File: config.mk
export PLATFORM = asap7
export DESIGN_NAME = rob_ptr_ctrl
export DESIGN_NICKNAME = d
export VERILOG_FILES = /design/src/rtl/rob_ptr_ctrl.sv
export SDC_FILE = /design/constraint.sdc
export NUM_CORES = 1
export LEC_CHECK = 0
export ABC_AREA = 0
export BUFFER_PORTS_ARGS = -buffer_cell BUFx4_ASAP7_75t_R
export CAP_MARGIN = 5
export CORE_ASPECT_RATIO = 1.2
export CORE_MARGIN = 2
export CORE_UTILIZATION = 44
export CORNER = BC
export DETAILED_ROUTE_END_ITERATION = 8
export PLACE_DENSITY = 0.7
export SYNTH_ARGS = -nofsm -noshare
export SYNTH_HDL_FRONTEND = slang
export SYNTH_SLANG_ARGS = --single-unit
File: constraint.sdc
# times in ps, capacitances in fF
create_clock -name clk -period 900 [get_ports clk]
set_input_delay 180 -clock clk [delete_from_list [all_inputs] [get_ports clk]]
set_output_delay 180 -clock clk [all_outputs]
set_load 5 [all_outputs]
File: src/rtl/rob_ptr_ctrl.sv
// Head/tail/occupancy controller for the reorder buffer: 2-wide dispatch, 2-wide in-order retire, flush rollback walk.
// Optional saturating performance counters are enabled by defining ROB_PERF_CNT_EN.
module rob_ptr_ctrl #(
  parameter int DEPTH = 64,
  parameter int PTR_W = 6
) (
  input  logic             clk,
  input  logic             rst,
  input  logic [1:0]       disp_req,
  output logic [1:0]       disp_grant,
  output logic [PTR_W-1:0] alloc_idx_0,
  output logic [PTR_W-1:0] alloc_idx_1,
  input  logic             head_cmpl_0,
  input  logic             head_cmpl_1,
  output logic [1:0]       retire_cnt,
  output logic [PTR_W-1:0] retire_idx_0,
  output logic [PTR_W-1:0] retire_idx_1,
  input  logic             flush_req,
  output logic             flush_busy,
  output logic [1:0]       rb_valid,
  output logic [PTR_W-1:0] rb_idx_0,
  output logic [PTR_W-1:0] rb_idx_1,
  output logic             stall,
  output logic [PTR_W:0]   count,
  output logic             full,
  output logic             empty
`ifdef ROB_PERF_CNT_EN
  ,
  output logic [31:0]      perf_stall_cyc,
  output logic [31:0]      perf_retired,
  output logic [15:0]      perf_flushes
`endif
);

  localparam int CW = PTR_W + 1;
  localparam logic [PTR_W:0] DEPTH_C = CW'(DEPTH);

  typedef enum logic {RUN, WALK} state_t;

  state_t           state, state_nxt;
  logic [PTR_W-1:0] head, tail;
  logic [1:0]       req_eff;
  logic [1:0]       rb_pop;
  logic [PTR_W:0]   free;

  assign req_eff      = (disp_req == 2'd3) ? 2'd2 : disp_req;
  // Free space uses the registered count only; same-cycle retires are credited next cycle.
  assign free         = DEPTH_C - count;
  assign full         = (count == DEPTH_C);
  assign empty        = (count == '0);
  assign alloc_idx_0  = tail;
  assign alloc_idx_1  = tail + PTR_W'(1);
  assign retire_idx_0 = head;
  assign retire_idx_1 = head + PTR_W'(1);
  assign rb_idx_0     = tail - PTR_W'(1);
  assign rb_idx_1     = tail - PTR_W'(2);

  // NOTE: every output of this block gets a default first so no path can infer a latch.
  always_comb begin
    state_nxt  = state;
    disp_grant = 2'd0;
    retire_cnt = 2'd0;
    stall      = 1'b0;
    flush_busy = 1'b0;
    rb_valid   = 2'b00;
    rb_pop     = 2'd0;
    case (state)
      RUN: begin
        if (flush_req) begin
          stall = 1'b1;
          if (count != '0) state_nxt = WALK;
        end else begin
          if (CW'(req_eff) <= free) disp_grant = req_eff;
          else                      stall      = 1'b1;
          if (!empty && head_cmpl_0) begin
            retire_cnt = (count >= CW'(2) && head_cmpl_1) ? 2'd2 : 2'd1;
          end
        end
      end
      WALK: begin
        flush_busy = 1'b1;
        stall      = 1'b1;
        rb_valid   = (count >= CW'(2)) ? 2'b11 : 2'b01;
        rb_pop     = (count >= CW'(2)) ? 2'd2 : 2'd1;
        if (count == CW'(rb_pop)) state_nxt = RUN;
      end
      default: state_nxt = RUN;
    endcase
  end

  // NOTE: sequential state uses non-blocking assignments so all registers update from pre-edge values.
  always_ff @(posedge clk or posedge rst) begin
    if (rst) begin
      state <= RUN;
      head  <= '0;
      tail  <= '0;
      count <= '0;
    end else begin
      state <= state_nxt;
      if (state == WALK) begin
        tail  <= tail - PTR_W'(rb_pop);
        count <= count - CW'(rb_pop);
      end else begin
        head  <= head + PTR_W'(retire_cnt);
        tail  <= tail + PTR_W'(disp_grant);
        count <= count + CW'(disp_grant) - CW'(retire_cnt);
      end
    end
  end

`ifdef ROB_PERF_CNT_EN
  logic [32:0] retired_sum;
  assign retired_sum = {1'b0, perf_retired} + 33'(retire_cnt);

  always_ff @(posedge clk or posedge rst) begin
    if (rst) begin
      perf_stall_cyc <= '0;
      perf_retired   <= '0;
      perf_flushes   <= '0;
    end else begin
      if (stall && disp_req != 2'd0 && state != WALK && perf_stall_cyc != '1)
        perf_stall_cyc <= perf_stall_cyc + 32'd1;
      perf_retired <= retired_sum[32] ? '1 : retired_sum[31:0];
      if (state == RUN && flush_req && count != '0 && perf_flushes != '1)
        perf_flushes <= perf_flushes + 16'd1;
    end
  end
`endif

endmodule

-- Yosys cells after proc, flatten, opt, wreduce, memory -nomap -nowiden
Index checks and enable logic that the tools add are counted.
- $add $sub $neg: 11
- magnitude comparators: 2
- eq/ne operators: 3
- muxes and demuxes: 22
- bitwise gates (word level): 1
- reduce and logical (&&, ||, !) cells: 5
- operators by type and width (operator ; count):
    $mux W2 ; 12
    $sub A7 B2 Y7 ; 2
    $add A6 B1 Y6 const B ; 2
    $add A6 B2 Y6 ; 2
    $add A7 B2 Y7 ; 1
    $eq A7 B2 Y1 ; 1
    $eq A7 B7 Y1 const B ; 1
    $ge A7 B2 Y1 const B ; 1
    $le A2 B7 Y1 ; 1
    $logic_not A7 Y1 ; 1
    $mux W7 ; 1
    $reduce_bool A7 Y1 ; 1
    $sub A7 B7 Y7 const A ; 1
    $mux W1 ; 6
    $mux W6 ; 1
    $sub A6 B1 Y6 const B ; 1
    $sub A6 B2 Y6 ; 1
    $sub A6 B2 Y6 const B ; 1
    $pmux W1 S2 ; 2
    $eq A2 B2 Y1 const B ; 1
    $logic_and A1 B1 Y1 ; 2
    $logic_not A1 Y1 ; 1
    $not A1 Y1 ; 1
- bits in registers: 20
- input bits: 7
- output and inout bits: 53
- logic and storage cells: 48

-- Longest topological paths before layout
- depth after elaboration: 9
- depth in mapped cells: 16

-- Worst setup path after synthesis
No wires, ideal clock.
- path kind: input port to flip-flop
- from: input flush_req
- to: register count[5]
- setup time: 14.8 ps
- arrival time: 453.8 ps
- data required time: 885.2 ps
- path slack: 431.4 ps
- stages on the path: 12
- cell sequence: INVx1 -> AND3x1 -> AND3x1 -> FAx1 -> FAx1 -> INVx1 -> FAx1 -> INVx1 -> AND2x2 -> AO21x1 -> XNOR2x2 -> AO221x2
- elaborated cells on any way between the ends: 7
- classes of those cells: 2 x add/sub; 5 x mux
- RTL lines (what ; RTL line ; text):
    start: declaration ; 18 ; input logic flush_req,
    $mux W2 ; 69 ; if (flush_req) begin
    $mux W2 ; 67 ; case (state)
    net retire_cnt[1] ; 15 ; output logic [1:0] retire_cnt,
    $sub A7 B2 Y7 ; 106 ; count <= count + CW'(disp_grant) - CW'(retire_cnt);
    $mux W7 ; 100 ; if (state == WALK) begin
    end signal: assignment ; 102 ; count <= count - CW'(rb_pop);
    end signal: assignment ; 106 ;
    end: declaration ; 24 ; output logic [PTR_W:0] count,
The timed path passes the listed nets, and every way through them passes these cells.
A chain may end at the register's enable or synchronous reset.

-- Final worst setup path
- from: input flush_req
- to: output retire_cnt[1]
- longest elaborated chain between the ends: 2
- RTL lines (what ; RTL line):
    $mux W2 ; 69
    $mux W2 ; 67
    end: declaration ; 15
No other way between the ends.

==> metrics.csv <==
stage,metric,value,unit
run_status,status,finished clean,
placement,numPortBuffers,59,
clock_tree,htreeDepth,1,
yosys,synth_area_leaders,"DFFASRHQNx1, XNOR2x2, AO21x1",
global_route,grt_max_degree,21,
power,peakVddDrop,0.00199,V
yosys,syn_area,26.7,sq um
worst_hold_path,hp-class,reg2reg,
die,die_w,11.1,um
setup_path,crit_path_top_delay_cell,AND3x1,
global_route,grt_pass1_wl,919,um
yosys,yosys.area.top_type_share,0.284,
global_route,grt_pass1_vias,1878,
yosys,async_flop_share,1.00,
power,leakage,20.9,nW
clock_tree,postCtsSetupRepairBufs,0,
detailed_routing,wire_per_inst,1.70,um
timing,rsz0062_at_grt,no,
detailed_routing,drt_first_pass_iters,2,
final_layout,fill_cells,347,
timing,whs,43.2,ps
setup_path,cp_cell_sequence,BUFx4 > INVx1 > AND3x1 > AND3x1 > BUFx4,
yosys,synth_compound_area_frac,0.131,
yosys,ys_types,31,
detailed_routing,wirelength,567,um
yosys,synth_cells,208,
placement,globalplace.congestion,0.542,
timing,hold_violations,0,
setup_path,r2r_cells,12,
placement,dp.final_hpwl,470,um
yosys,ys_seq_area_frac,0.284,
die,floorplan.initialDensity,0.455,
die,io_pins,60,
setup_path,worstSetupStartpointType,input pin,
final_layout,drive_above_1_share,0.463,
yosys,synth_fa_ha_area_frac,0.0306,
clock_tree,clk_pin_slew,26,ps
setup_path,critPathArrivalTime,282,ps
clock_tree,cts_tree,built,
yosys,yosysMostFrequentCell,INVx1,
yosys,synthFlopType,DFFASRHQNx1,
clock_tree,cts_resized,0,
yosys,synthSimpleGateAreaFrac,0.207,
clock_tree,postCtsHoldBufs,0,
detailed_routing,vias,1967,
final_layout,fin_nets,284,
worst_hold_path,holdPathStages,1,
setup_path,rr_endpoint,count[5]$_DFF_PP0_,
detailed_routing,ant_nets,0,
flow_run,drv_cap,0,
final_layout,diodes,0,
clock_tree,clkLatencyLatePin,34,ps
timing,worst_slack,438,ps
global_route,grtUsageTotal,0.0498,
detailed_routing,drtIter0Drc,36,
clock_tree,cts_buffer_depth,2,
setup_path,path_class,in2out,
power,p_per_area,14800,nW/um^2
timing,period_share,0.514,
final_layout,area_growth_syn_to_layout,26.8,%
setup_path,regToRegSetupSlack,494,ps
timing,fin_tns_setup,0,ps
setup_path,end_kind,output pin,
timing,slew_headroom,0.609,
die,rows,31,
yosys,synth_comb_area_leader,XOR/XNOR gates,
worst_hold_path,hp-start,alloc_idx_0[5]$_DFF_PP0_,
clock_tree,cts.sink_count,20,
timing,setup_viol,0,
setup_path,cp.required,720,ps
timing,clock.fmax,2.16,GHz
detailed_routing,drc,0,
die,chipHeight,12.5,um
yosys,yosysWarnings,1,
placement,dp_slack,415,ps
clock_tree,cts_inserted_buffers,3,
die,dieArea,139,sq um
global_route,grt_overflow,0,
setup_path,reg2reg_from,count[2]$_DFF_PP0_,
die,core,58.8,sq um
yosys,syn_avg_cell_area,0.128,sq um
worst_hold_path,min_to,alloc_idx_0[5]$_DFF_PP0_,
yosys,synth.ff_latch_count,20,
timing,worst_pin_slew,125,ps
timing,slew_violations,0,
yosys,synthXorXnorAreaFrac,0.217,
setup_path,cp_max_fo,5,
yosys,yosys.area.top_type,DFFASRHQNx1,
yosys,synth_common_cells,"INVx1, XNOR2x2, DFFASRHQNx1",
power,total_power,0.503,mW
timing,final.min_clock_period,462,ps
timing,clock_skew,3.04,ps
detailed_routing,viasPerCell,5.89,
clock_tree,cts-root-buf,BUFx2,
setup_path,slowest_delay,30,ps
==> kinds of logic after synthesis <==
kind of cell / count (synthesis)
other: 1
AO/OA/AOI/OAI: 35
flip-flops: 20
AND/OR/NAND/NOR: 59
XOR/XNOR: 36
buffers and inverters: 53
adder cells (fa/ha/maj): 4
==> worst max-delay path: cells and delay by family <==
| kind | cells | cell delay, ps |
|---|---|---|
| buffers and inverters | 3 | 52 |
| AND/OR/NAND/NOR | 2 | 48 |
==> worst max path at each step <==
stage | start | end | slack (ps) | cells past startpoint
3_5_place_dp | disp_req[1] | count[5]$_DFF_PP0_ | 415 | 12
4_1_cts | flush_req | disp_grant[0] | 437 | 4
2_1_floorplan | flush_req | count[5]$_DFF_PP0_ | 431 | 12
5_1_grt | disp_req[0] | disp_grant[0] | 433 | 5
6_report | flush_req | retire_cnt[1] | 438 | 5
3_3_place_gp | flush_req | count[5]$_DFF_PP0_ | 420 | 11
==> cells in the final DEF, fill, tap and decap left out <==
cell type	instances
FAx1	4
AO21x1	18
NOR3x1	1
INVx1	34
AND4x1	1
AND2x2	12
AND5x1	4
AO221x2	1
DFFASRHQNx1	20
BUFx8	1
XNOR2x1	2
AND3x1	7
XOR2x2	1
OA211x2	2
OR5x1	2
OR3x1	8
AND4x2	3
XNOR2x2	33
AOI21x1	4
INVx2	1
TIEHIx1	20
BUFx4	59
NOR2x1	6
BUFx2	3
OA21x2	6
AO32x1	2
OR2x2	4
OAI21x1	2
OR4x1	2
NAND2x1	9
==> routing by layer <==
layer | wire, um | global-route usage
M2 | 190 | 0.0963
M3 | 282 | 0.107
M4 | 57 | 0.0239
M5 | 37 | 0.0144
M6 | 0 | 0
M7 | 0 | 0
==> layout make-up <==
cell class | instances | area [sq um] | area share
Tie cell | 20 | 0.875 | 0.0258
Multi-Input combinational cell | 134 | 15.7 | 0.462
Clock buffer | 4 | 0.394 | 0.0116
Sequential cell | 20 | 7.58 | 0.224
Timing Repair Buffer | 59 | 6.02 | 0.178
Tap cell | 62 | 1.81 | 0.0533
Inverter | 35 | 1.55 | 0.0456
==> flip-flops by register name, summed over array words and instances, names as in the netlist <==
signal,flops
alloc_idx_0,6
count,7
retire_idx_0,6
state,1
==> per-stage QoR <==
stage               instance area, sq um   util  cells
detailed placement                  33.5  0.570    330
finish                              33.9  0.577    334
floorplan                           27.6      -    227
global route                        33.9  0.577    334
global placement                    33.5  0.570    330
CTS                                 33.9  0.577    334
==> report_power, final <==
part / internal, mW / switching (mW) / total (mW)
combinational: 0.202 / 0.177 / 0.379
sequential: 0.0590 / 0.0455 / 0.104
clock: 0.00954 / 0.0104 / 0.0199
Note: power is estimated with default switching activity, not from simulation.
